### config.mk
export PLATFORM = ihp-sg13g2
export DESIGN_NAME = serial_adder_flat
export DESIGN_NICKNAME = d
export VERILOG_FILES = /design/src/rtl/serial_adder_if.sv /design/src/rtl/serial_adder.sv /design/src/flat_wrapper.sv
export SDC_FILE = /design/constraint.sdc
export NUM_CORES = 1
export LEC_CHECK = 0
export CAP_MARGIN = 20
export CELL_PAD_IN_SITES_DETAIL_PLACEMENT = 1
export CELL_PAD_IN_SITES_GLOBAL_PLACEMENT = 2
export CORE_MARGIN = 24
export CORE_UTILIZATION = 44
export DETAILED_ROUTE_END_ITERATION = 8
export DONT_BUFFER_PORTS = 1
export HOLD_SLACK_MARGIN = 0.08
export PLACE_DENSITY_LB_ADDON = 0.3
export RECOVER_POWER = 100
export SLEW_MARGIN = 20
export SYNTH_ARGS = -nofsm -noshare
export SYNTH_HDL_FRONTEND = slang
export SYNTH_SLANG_ARGS = --single-unit
### constraint.sdc
create_clock -name clk -period 1.3 [get_ports clk]
set_input_delay 0.13 -clock clk [delete_from_list [all_inputs] [get_ports clk]]
set_output_delay 0.13 -clock clk [all_outputs]
set_load 0.02 [all_outputs]
### src/rtl/serial_adder_if.sv
// Operand/result handshake bundle for the bit-serial adder.
// The master drives operands and accepts results; the slave is the adder.
interface serial_adder_if #(
  parameter int WIDTH = 8
);
  logic             in_valid;
  logic             in_ready;
  logic [WIDTH-1:0] a;
  logic [WIDTH-1:0] b;
  logic             cin;
  logic             out_valid;
  logic             out_ready;
  logic [WIDTH-1:0] sum;
  logic             cout;

  modport master (
    output in_valid, a, b, cin, out_ready,
    input  in_ready, out_valid, sum, cout
  );

  modport slave (
    input  in_valid, a, b, cin, out_ready,
    output in_ready, out_valid, sum, cout
  );
endinterface

### src/rtl/serial_adder.sv
// Bit-serial adder: two half-adder cells plus a carry flop retire one operand
// bit per cycle, LSB first, and the result is offered over valid/ready.
module ha_cell (
  input  logic a_i,
  input  logic b_i,
  output logic s_o,
  output logic c_o
);
  assign s_o = a_i ^ b_i;
  assign c_o = a_i & b_i;
endmodule

module serial_adder #(
  parameter int WIDTH = 8,
  parameter int CNT_W = $clog2(WIDTH) + 1
) (
  input  logic         clk,
  input  logic         rst_n,
  serial_adder_if.slave bus
);
  localparam logic [1:0] S_IDLE = 2'd0;
  localparam logic [1:0] S_RUN  = 2'd1;
  localparam logic [1:0] S_DONE = 2'd2;
  localparam logic [CNT_W-1:0] LAST_BIT = CNT_W'(WIDTH - 1);

  logic [1:0]       state_q, state_d;
  logic [WIDTH-1:0] shift_a_q, shift_a_d;
  logic [WIDTH-1:0] shift_b_q, shift_b_d;
  logic [WIDTH-1:0] sum_q, sum_d;
  logic             carry_q, carry_d;
  logic             cout_q, cout_d;
  logic [CNT_W-1:0] cnt_q, cnt_d;

  logic p, g1, s, g2;

  ha_cell u_ha1 (.a_i(shift_a_q[0]), .b_i(shift_b_q[0]), .s_o(p), .c_o(g1));
  ha_cell u_ha2 (.a_i(p),            .b_i(carry_q),      .s_o(s), .c_o(g2));

  always_comb begin
    state_d   = state_q;
    shift_a_d = shift_a_q;
    shift_b_d = shift_b_q;
    sum_d     = sum_q;
    carry_d   = carry_q;
    cout_d    = cout_q;
    cnt_d     = cnt_q;
    case (state_q)
      S_IDLE: begin
        if (bus.in_valid) begin
          shift_a_d = bus.a;
          shift_b_d = bus.b;
          carry_d   = bus.cin;
          cnt_d     = '0;
          state_d   = S_RUN;
        end
      end
      S_RUN: begin
        carry_d   = g1 | g2;
        // cout tracks the running carry so it is final the moment DONE is entered,
        // while staying untouched by the carry-in load at the next handshake.
        cout_d    = g1 | g2;
        sum_d     = {s, sum_q[WIDTH-1:1]};
        shift_a_d = {1'b0, shift_a_q[WIDTH-1:1]};
        shift_b_d = {1'b0, shift_b_q[WIDTH-1:1]};
        cnt_d     = cnt_q + 1'b1;
        if (cnt_q == LAST_BIT) state_d = S_DONE;
      end
      S_DONE: begin
        if (bus.out_ready) state_d = S_IDLE;
      end
      default: state_d = S_IDLE;
    endcase
  end

  always_ff @(posedge clk or negedge rst_n) begin
    if (!rst_n) begin
      state_q   <= S_IDLE;
      shift_a_q <= '0;
      shift_b_q <= '0;
      sum_q     <= '0;
      carry_q   <= 1'b0;
      cout_q    <= 1'b0;
      cnt_q     <= '0;
    end else begin
      state_q   <= state_d;
      shift_a_q <= shift_a_d;
      shift_b_q <= shift_b_d;
      sum_q     <= sum_d;
      carry_q   <= carry_d;
      cout_q    <= cout_d;
      cnt_q     <= cnt_d;
    end
  end

  assign bus.in_ready  = (state_q == S_IDLE);
  assign bus.out_valid = (state_q == S_DONE);
  assign bus.sum       = sum_q;
  assign bus.cout      = cout_q;
endmodule

### src/flat_wrapper.sv
// flat-port wrapper written by rule: the top's interface ports become plain ports
module serial_adder_flat 
#(
  parameter int WIDTH = 8,
  parameter int CNT_W = $clog2(WIDTH) + 1
)
  (clk, rst_n, bus_in_valid, bus_a, bus_b, bus_cin, bus_out_ready, bus_in_ready, bus_out_valid, bus_sum, bus_cout);
  serial_adder_if #(.WIDTH(WIDTH)) bus_i ();
  input  logic clk;
  input  logic rst_n;
  input wire logic [$bits(bus_i.in_valid)-1:0] bus_in_valid;
  input wire logic [$bits(bus_i.a)-1:0] bus_a;
  input wire logic [$bits(bus_i.b)-1:0] bus_b;
  input wire logic [$bits(bus_i.cin)-1:0] bus_cin;
  input wire logic [$bits(bus_i.out_ready)-1:0] bus_out_ready;
  output wire logic [$bits(bus_i.in_ready)-1:0] bus_in_ready;
  output wire logic [$bits(bus_i.out_valid)-1:0] bus_out_valid;
  output wire logic [$bits(bus_i.sum)-1:0] bus_sum;
  output wire logic [$bits(bus_i.cout)-1:0] bus_cout;
  assign bus_i.in_valid = bus_in_valid;
  assign bus_i.a = bus_a;
  assign bus_i.b = bus_b;
  assign bus_i.cin = bus_cin;
  assign bus_i.out_ready = bus_out_ready;
  assign bus_in_ready = bus_i.in_ready;
  assign bus_out_valid = bus_i.out_valid;
  assign bus_sum = bus_i.sum;
  assign bus_cout = bus_i.cout;
  serial_adder #(.WIDTH(WIDTH), .CNT_W(CNT_W)) u_core (.clk(clk), .rst_n(rst_n), .bus(bus_i));
endmodule
# After elaboration in Yosys (flattened, before gate mapping)
# Index checks and enable logic that the tools add are counted.
# totals
regBits,32
inputBits,21
out_inout_bits,11
word_cells,35
# op_classes
addsub,1
eq_ne,6
muxes,12
bitwise_logic,5
n_reduce_logical,4
# op_table
cell,count
one-hot mux 8 bit (2 select lines),2
two-way mux 8 bit,2
one-hot mux 4 bit (2 select lines),1
two-way mux 2 bit,3
one-hot mux 2 bit (3 select lines),1
adder 4 x 1 -> 4 bit (second input constant),1
equality test 4 x 3 -> 1 bit (second input constant),1
two-way mux 4 bit,1
inequality test 2 bit (second input constant),2
AND reduction 3 bit,1
AND 1 bit,2
equality test 2 x 1 -> 1 bit (second input constant),1
equality test 2 bit (second input constant),1
logical NOT 2 bit,1
inequality test 2 x 1 -> 1 bit (second input constant),1
one-hot mux 1 bit (2 select lines),1
AND reduction 2 bit,1
nonzero test 2 bit,1
XOR 1 bit,2
two-way mux 1 bit,1
bitwise OR 1 bit,1

# Longest topological paths before layout
# Gate-level depths: netlist (run 1).
# depth
word_depth,4
mapped_depth,7
ltp_nobuf,3

# Hierarchy
# Synthesis (run 1) repeated with hierarchy kept, for this count alone.
# hier_totals
cells_unflattened,117
hier_area_um2,2828.6
# modules_own_cells
module,instances,cells_per_inst,area_each_um2,seq_area_each_um2
serial_adder,1,113,2781.5,1567.6
ha_cell,2,2,23.6,0.0

# Least setup slack after synthesis (run 1)
# OpenSTA, ideal clock, no wires.
# synth_timing
path_kind,flip-flop to flip-flop
start,register u_core.state_q[0]
end,register u_core.shift_b_q[0]
setup_ps,122
arrival_time_ps,755
required_ps,1178
path_slack_ps,423
path_stages_with_launch,7
path_buffers,3
period_less_slack_ps,877
path_cell_list,dfrbpq_1 buf_16 nor2_2 or2_1 buf_8 buf_16 mux2_1
# synth_via
elab_chain_cells,3
elab_cells_between_ends,6
classes_between,2 x eq/ne; 1 x mux; 3 x reduce/logical
# synth_lines
item,line,text
from (decl),serial_adder.sv:26,"logic [1:0] state_q, state_d;"
from (signal assigned),serial_adder.sv:85,state_q <= state_d;
equality test 2 x 1 -> 1 bit or logical NOT 2 bit (tied branches),serial_adder.sv:47,case (state_q)
nonzero test 2 bit (no line) or inequality test 2 bit (tied branches),-,
AND reduction 2 bit (no line),-,
to (signal assigned),serial_adder.sv:87,shift_b_q <= shift_b_d;
to (decl),serial_adder.sv:28,"logic [WIDTH-1:0] shift_b_q, shift_b_d;"
# Parallel ways exist; a longest one is shown, timed or not.
# A chain may end at the register's enable or synchronous reset.

==> results of run 1 <==
-- per-stage QoR --
stage,util,setup slack (ps)
after floorplan,-,423
after global placement,0.448,283
after detailed placement,0.448,252
after CTS,0.482,71.0
after global routing,0.487,79.7
final,0.487,187
-- layer usage --
layer   vias to the layer above  share of wire
Metal5                        -              0
Metal4                        0         0.0021
Metal3                        4           0.44
Metal2                      403           0.55
Metal1                      491              -
-- worst paths after layout --
kind                            cells past startpoint  slack, ps                         endpoint                            start
max in group clk                                    4        210  u_core.shift_b_q[5]$_DFFE_PN0P_    u_core.state_q[1]$_DFFE_PN0P_
worst min register to register                      1        320  u_core.shift_b_q[3]$_DFFE_PN0P_  u_core.shift_b_q[3]$_DFFE_PN0P_
min in group asynchronous                           2        550    u_core.bus.sum[6]$_DFFE_PN0P_                            rst_n
worst min-delay path                                3        110      u_core.cnt_q[1]$_DFFE_PN0P_                     bus_in_valid
worst max register to register                      4        210  u_core.shift_b_q[5]$_DFFE_PN0P_    u_core.state_q[1]$_DFFE_PN0P_
worst max-delay path                                4        190    u_core.bus.sum[4]$_DFFE_PN0P_                            rst_n
-- cell type report --
type	count	area (µm²)	area share
timing repair buffer	18	178	0.0599
inverter	5	27.2	0.00916
clock buffer	9	131	0.0440
sequential	32	1570	0.528
multi-input combinational	76	1070	0.359
-- tightest hold or removal path: stages --
cell and delay, ps:
nor2_2 40, o21ai_1 90, o21ai_1 40
-- what timing repair did --
action,in CTS,in global routing
endpoints found under the hold margin,36,0
hold buffers,5,0
setup buffers,0,0
-- flip-flops by register name, indices dropped and copies added, names as in the netlist --
name              count
u_core.cnt_q          4
u_core.shift_a_q      8
u_core.bus.cout       1
u_core.carry_q        1
u_core.shift_b_q      8
u_core.bus.sum        8
u_core.state_q        2
-- layout by cell type (no fill, tap or decap), drive strengths merged --
cell type and count:
mux2 38, dfrbpq 32, buf 22, o21ai 10, nand2 6, inv 5
dlygate4sd3 5, nand2b 3, nand3 3, nor2 3, nor2b 2, or2 2
a22oi 2, or4 1, xor2 1, xnor2 1, a21o 1, nor4 1
a221oi 1, nor3 1
-- power breakdown --
part	switching [mW]	total [mW]	internal, mW
Combinational	0.366	1.03	0.668
Clock	0.224	0.477	0.252
Sequential	0.295	2.26	1.97
-- cell families (layout without fill, tap and decap cells) --
group / count (synthesis) / after routing / share of synthesized area
buf+inv: 12 / 32 / 0.0838
xor+xnor: 2 / 2 / 0.0101
simple gates: 22 / 22 / 0.0693
compound gates: 14 / 14 / 0.0485
flops: 32 / 32 / 0.544
mux: 38 / 38 / 0.244
==> impl_metrics.json, run 1 <==
{
  "worst_pin_slew_ps": 248,
  "io_buffer_count": 0,
  "grt_pass1_wl_um": 6930,
  "crit_slowest_cell": "dlygate4sd3_1",
  "htree_levels": 3,
  "ios": 32,
  "setup_viol": 0,
  "cp_max_fo": 8,
  "fill_cells": 376,
  "min_period_ps": 1110,
  "synthCells": 120,
  "use_metal3": 0.0683,
  "tritoncts": "built",
  "hp-class": "input pin to flip-flop",
  "worstPathArrival_ps": 1150,
  "drive_above_1_share": 0.136,
  "syn_area_um2": 2880,
  "numCtsBuffers": 9,
  "power_density_nw_per_um2": 1270,
  "max_freq_mhz": 898,
  "detailroute.wirelength.metal4_um": 10,
  "synth.area.top_cells": "dfrbpq_1 54%, mux2_1 19%, mux2_2 5.5%",
  "taps": 0,
  "ys_seq_area_frac": 0.544,
  "crit_path_end_kind": "async pin",
  "yosysMostFrequentCell": "dfrbpq_1",
  "route.detailed.drc": 0,
  "grt_pass1_vias": 1010,
  "rows": 20,
  "grt_overflow": 0,
  "ys_ff_latch": 32,
  "fin_cells": 140,
  "grt_start_max_net_pins": 33,
  "tns_ps": 0,
  "worstSetupPathType": "input pin to async pin",
  "cts_buffer_depth": 2,
  "leakage_nw": 203,
  "synth_ff_type": "dfrbpq_1",
  "vias_per_cell": 6.41,
  "critical_path.max_stage_delay_ps": 340,
  "wire_per_inst_um": 33.4,
  "core-area_um2": 6100,
  "synth.distinct_cells": 24,
  "antenna_left": 0,
  "busiest_layer": "Metal2",
  "first_pass_iters": 4,
  "clkTransAtPathRegs_ps": 40,
  "cts.sinks": 32,
  "cts_resized": 0,
  "metal2Wirelength_um": 2590,
  "finalClockSkew_ps": 4.93,
  "peakVddDrop_uv": 10700,
  "mappedNetlistNets": 141,
  "grtUsagemetal4": 0,
  "final.period_utilization": 0.856,
  "cts_root_buffer": "buf_4",
  "syn_to_final_growth_pct": 3.09,
  "grt_use_metal2": 0.0993,
  "wl_metal3_um": 2080,
  "synth_top_cell_by_area": "dfrbpq_1",
  "crit_path_cell_trace": "dlygate4sd3_1, buf_1, buf_1, buf_1",
  "crit_buf_inv": 4,
  "fin_hold_ws_ps": 112,
  "postRouteWirelength_um": 4680,
  "synth_top_cell_area_share": 0.544,
  "cp-start-kind": "input pin",
  "grtUsageTotal": 0.0410,
  "ys_warn_count": 1,
  "dpl_cell_area_um2": 2730,
  "num_vias": 898,
  "max-slew-margin-rel": 0.901,
  "crit_family": "buffers and inverters",
  "hold_viol": 0,
  "place.gp.congestion": 0.470,
  "required_ps": 1340,
  "n_antenna_cell": 0,
  "clock_latency_ps": 220,
  "final_nets": 163,
  "hpwlAfterDp_um": 3320,
  "finalPower_mw": 3.77,
  "die_h_um": 129,
  "drv_cap": 0,
  "syn_area_per_cell_um2": 24.0,
  "antenna_found_initial": 0,
  "grt_setup_unrepaired": "false",
  "finalMaxSlewViolations": 0,
  "drt_iter0_markers": 29,
  "fanout_violations": 0,
  "design_area_um2": 2970,
  "initial_core_util": 0.473,
  "placed_cells": 121,
  "crit_top_cell": "buf_1",
  "synth_common_cells": "32 x dfrbpq_1, 30 x mux2_1, 10 x o21ai_1",
  "dieArea_um2": 16600,
  "outcome": "finished, final reports clean",
  "die_w_um": 129
}
Power figures use the tool's default switching activity.
==> inputs of run 2 (changes only) <==
==> constraint.sdc (replaced) <==
create_clock -name clk -period 1.1 [get_ports clk]
set_input_delay 0.11 -clock clk [delete_from_list [all_inputs] [get_ports clk]]
set_output_delay 0.11 -clock clk [all_outputs]
set_load 0.02 [all_outputs]
==> run 2 against run 1 <==
The run now ends with max-fanout violations unresolved; cell area is 0.31% lower; register-to-register slack lost 97 ps; cell count fell by 2.1%; first-iteration DRC count rose to 2.9 times the previous value; clock power grew 16%; setup slack got worse by 74 ps; combinational power rose by 21%; via count is 0.89% lower; die area unchanged; largest cell class unchanged; largest power group unchanged; highest routed layer is now Metal3.
==> impl_metrics.json, run 2 (synthesized netlist as in run 1, its figures left out) <==
{
  "final.period_utilization": 0.897,
  "place.gp.congestion": 0.473,
  "drive_above_1_share": 0.175,
  "wire_per_inst_um": 33.5,
  "io_buffer_count": 0,
  "fill_cells": 366,
  "leakage_nw": 204,
  "finalClockSkew_ps": 3.74,
  "grt_pass1_wl_um": 7030,
  "antenna_left": 0,
  "tritoncts": "built",
  "grt_setup_unrepaired": "false",
  "hp-start": "bus_in_valid",
  "rows": 20,
  "fin_hold_ws_ps": 92.2,
  "peakVddDrop_uv": 8200,
  "outcome": "finished with violations",
  "max_freq_mhz": 1010,
  "numCtsBuffers": 9,
  "power_frac_seq": 0.598,
  "r2r-start": "u_core.state_q[1]$_DFFE_PN0P_",
  "clockPowerShare": 0.124,
  "p_int_mw": 3.42,
  "cts.sinks": 32,
  "required_ps": 1200,
  "p_switching_mw": 1.05,
  "hp-class": "input pin to flip-flop",
  "setup_viol": 0,
  "hpwlAfterDp_um": 3430,
  "crit_path_end_kind": "flip-flop",
  "postRouteWirelength_um": 4590,
  "finalMaxSlewViolations": 0,
  "cp_max_fo": 7,
  "worst_pin_slew_ps": 435,
  "die_h_um": 129,
  "fanout_violations": 1,
  "grt_overflow": 0,
  "syn_to_final_growth_pct": 2.77,
  "taps": 0,
  "n_antenna_cell": 0,
  "min_period_ps": 987,
  "clkTransAtPathRegs_ps": 40,
  "htree_levels": 3,
  "power_density_nw_per_um2": 1510,
  "worstSetupPathType": "flip-flop to flip-flop",
  "grt_pass1_vias": 988,
  "grt_start_max_net_pins": 33,
  "worstPathArrival_ps": 1090,
  "core-area_um2": 6100,
  "drv_cap": 0,
  "violations": "max-fanout violations",
  "die_w_um": 129,
  "crit_start": "u_core.state_q[1]$_DFFE_PN0P_",
  "max-slew-margin-rel": 0.827,
  "clock_latency_ps": 220,
  "cp-start-kind": "flip-flop",
  "hold_viol": 0,
  "num_vias": 890,
  "final_nets": 160,
  "first_pass_iters": 3,
  "sw_frac_of_total": 0.235,
  "route.detailed.drc": 0,
  "final_common_cell": "dfrbpq_1",
  "dieArea_um2": 16600,
  "grtUsageTotal": 0.0408,
  "cts_root_buffer": "buf_4",
  "vias_per_cell": 6.50,
  "antenna_found_initial": 0,
  "initial_core_util": 0.473,
  "drt_iter0_markers": 83,
  "tns_ps": 0,
  "final_cell_mix": "32 x dfrbpq_1, 30 x mux2_1, 10 x o21ai_1",
  "cts_buffer_depth": 2,
  "ios": 32,
  "comb_power_share": 0.278
}
run 2: cell types whose count changed in the layout (fill, tap and decap cells not counted), sizes merged:
cell  delta
buf      -3
run 2: per-stage QoR:
stage | setup slack (ps) | utilization | area (µm²) | std cells | total power, mW
after floorplan | 223 | - | 2880 | 120 | 3.91
after global placement | 126 | 0.449 | 2740 | 122 | 3.86
after detailed placement | 116 | 0.449 | 2740 | 122 | 3.94
after CTS | 29.0 | 0.481 | 2930 | 135 | 4.51
after global routing | 18.8 | 0.486 | 2960 | 137 | 4.73
final | 113 | 0.486 | 2960 | 137 | 4.47
run 2: what timing repair did:
item | in CTS | in global routing
hold buffers | 4 | 2
hold endpoints to repair | 36 | 32
setup buffers | 0 | 0
resized for setup | 0 | 2
setup endpoints to repair | 0 | 1
run 2: routing by layer:
layer / wire, µm / vias up / global-route usage
Metal5: 0 / - / 0
Metal4: 0 / 0 / 0
Metal3: 2010 / 0 / 0.0652
Metal2: 2580 / 404 / 0.102
Metal1: - / 486 / -
run 2: path summary, 6_finish.rpt:
| path | end | slack, ps | depth (start not counted) |
|---|---|---|---|
| max | u_core.shift_a_q[2]$_DFFE_PN0P_ | 110 | 4 |
| max reg2reg | u_core.shift_a_q[2]$_DFFE_PN0P_ | 110 | 4 |
| min reg2reg | u_core.shift_b_q[7]$_DFFE_PN0P_ | 310 | 2 |
| max in group asynchronous | u_core.shift_a_q[4]$_DFFE_PN0P_ | 240 | 2 |
| min in group asynchronous | u_core.shift_a_q[7]$_DFFE_PN0P_ | 830 | 2 |
| min | u_core.cnt_q[2]$_DFFE_PN0P_ | 90 | 3 |
run 2: power by group through the flow:
| stage | registers [mW] | logic [mW] | clock network, mW |
|---|---|---|---|
| finish | 2.68 | 1.25 | 0.554 |
| global route | 2.74 | 1.38 | 0.613 |
| CTS | 2.70 | 1.25 | 0.567 |
| detailed placement | 2.71 | 1.23 | 0 |
| global placement | 2.69 | 1.17 | 0 |
| floorplan | 2.60 | 1.31 | 0 |
run 2: area by class of cell:
class,instances,area [µm²],share of cell area
clock buffers,9,131,0.0441
inverters,5,27.2,0.00919
multi-input cells,76,1070,0.362
flip-flops and latches,32,1570,0.529
repair buffers,15,163,0.0551
run 2: critical path, stage by stage, from the launching register on:
cell      delay [ps]
dfrbpq_1         240
nand2b_2         160
buf_2            150
mux2_1           190
mux2_2           130
==> inputs of run 3 (changes only) <==
==> constraint.sdc (replaced) <==
create_clock -name clk -period 1.1 [get_ports clk]
set_input_delay 0.22 -clock clk [delete_from_list [all_inputs] [get_ports clk]]
set_output_delay 0.22 -clock clk [all_outputs]
set_load 0.02 [all_outputs]
==> run 3 against run 2 <==
The flow now finishes without violations; clock skew decreased by 1.1 ps; power is 1.3% lower; setup slack hardly changed; cell area shrank 2.9%; first-iteration DRC count is 42% lower; sequential cell count unchanged; critical path depth decreased by 1; combinational power is 4% lower; core utilization fell by 1.4 points; die area did not move; cell count decreased by 3.6%; clock-buffer cell count did not move; critical path type is now flip-flop to output port; critical endpoint is now bus_out_valid; highest routed layer unchanged.
==> impl_metrics.json, run 3 (synthesized netlist as in run 1, its figures left out) <==
{
  "die_h_um": 129,
  "finalPower_mw": 4.42,
  "finalClockSkew_ps": 2.67,
  "hold_viol": 0,
  "grt_pass1_vias": 989,
  "required_ps": 880,
  "setup_viol": 0,
  "worstPathArrival_ps": 770,
  "dieArea_um2": 16600,
  "clkTransAtPathRegs_ps": 40,
  "worst_pin_slew_ps": 223,
  "antenna_found_initial": 0,
  "cts_root_buffer": "buf_4",
  "grt_overflow": 0,
  "grt_pass1_wl_um": 6620,
  "drive_above_1_share": 0.174,
  "finalMaxSlewViolations": 0,
  "taps": 0,
  "power_density_nw_per_um2": 1540,
  "vias_per_cell": 6.61,
  "hp-class": "input pin to async pin",
  "fin_hold_ws_ps": 101,
  "ios": 32,
  "min_period_ps": 988,
  "numCtsBuffers": 9,
  "cts.sinks": 32,
  "final_cell_mix": "31 x dfrbpq_1, 30 x mux2_1, 10 x o21ai_1",
  "io_buffer_count": 0,
  "initial_core_util": 0.473,
  "max-slew-margin-rel": 0.911,
  "worstSetupPathType": "flip-flop to output port",
  "rows": 20,
  "place.gp.congestion": 0.481,
  "num_vias": 872,
  "crit_path_end_kind": "output port",
  "drv_cap": 0,
  "htree_levels": 3,
  "wire_per_inst_um": 32.1,
  "tns_ps": 0,
  "core-area_um2": 6100,
  "tritoncts": "built",
  "first_pass_iters": 3,
  "grt_setup_unrepaired": "false",
  "outcome": "finished, final reports clean",
  "postRouteWirelength_um": 4240,
  "hpwlAfterDp_um": 3200,
  "crit_family": "buffers and inverters",
  "drt_iter0_markers": 48,
  "crit_path_cell_trace": "buf_1, nor2b_1, buf_2",
  "max_freq_mhz": 1010,
  "final_nets": 155,
  "leakage_nw": 207,
  "clock_latency_ps": 220,
  "hold_buffers": 0,
  "cp_max_fo": 7,
  "final.period_utilization": 0.898,
  "reg2reg_depth": 4,
  "antenna_left": 0,
  "grtUsageTotal": 0.0379,
  "cp.depth": 3,
  "crit_buf_inv": 2,
  "critical_path.max_stage_delay_ps": 200,
  "peakVddDrop_uv": 9190,
  "die_w_um": 129,
  "grt_start_max_net_pins": 33,
  "cts_buffer_depth": 2,
  "crit_slowest_cell": "dfrbpq_1",
  "cp-start-kind": "flip-flop",
  "final_common_cell": "dfrbpq_1",
  "syn_to_final_growth_pct": -0.252,
  "n_antenna_cell": 0,
  "route.detailed.drc": 0,
  "fanout_violations": 0
}
-- run 3: routing by layer --
metal,wire length [µm],GRT usage,vias up
Metal5,0,0,-
Metal4,0,0,0
Metal3,2040,0.0648,0
Metal2,2210,0.0896,398
Metal1,-,-,474
-- run 3: worst reg2reg max path, delay by kind of cell (launching register included) --
kind                   cells  stage delay [ps]
buffers and inverters      1              180
DFF                        1              200
muxes                      2              280
and+or+nand+nor            1              190
-- run 3: per-stage QoR --
| step | utilization | std cells | area (µm²) | setup slack, ps |
|---|---|---|---|---|
| after floorplan | - | 120 | 2880 | 223 |
| after global placement | 0.450 | 123 | 2740 | 140 |
| after detailed placement | 0.450 | 123 | 2740 | 135 |
| after CTS | 0.471 | 132 | 2870 | 9.43 |
| after global routing | 0.471 | 132 | 2870 | 31.6 |
| final | 0.471 | 132 | 2870 | 112 |
-- run 3: path summary, 6_finish.rpt --
path,to,slack [ps],start
max,bus_out_valid,110,u_core.state_q[0]$_DFFE_PN0P_
min,u_core.shift_b_q[4]$_DFFE_PN0P_,100,rst_n
max reg2reg,u_core.shift_a_q[0]$_DFFE_PN0P_,140,u_core.state_q[1]$_DFFE_PN0P_
min reg2reg,u_core.shift_b_q[7]$_DFFE_PN0P_,310,u_core.shift_b_q[7]$_DFFE_PN0P_
max in group asynchronous,u_core.shift_a_q[5]$_DFFE_PN0P_,970,rst_n
min in group clk,u_core.state_q[1]$_DFFE_PN0P_,130,bus_out_ready
-- run 3: power by group --
| group | internal, mW | total, mW | switching, mW |
|---|---|---|---|
| Clock | 0.298 | 0.552 | 0.253 |
| Sequential | 2.33 | 2.67 | 0.341 |
| Combinational | 0.790 | 1.20 | 0.409 |
-- run 3: layout make-up --
| type | count | area (µm²) |
|---|---|---|
| inverter | 5 | 27.2 |
| fill | 390 | 3220 |
| sequential | 32 | 1570 |
| multi-input combinational | 76 | 1070 |
| clock buffer | 9 | 131 |
| timing repair buffer | 10 | 79.8 |
-- run 3: what timing repair did --
action	in CTS	in global routing
endpoints found under the setup margin	0	1
setup buffers	0	0
gates resized for setup	0	3
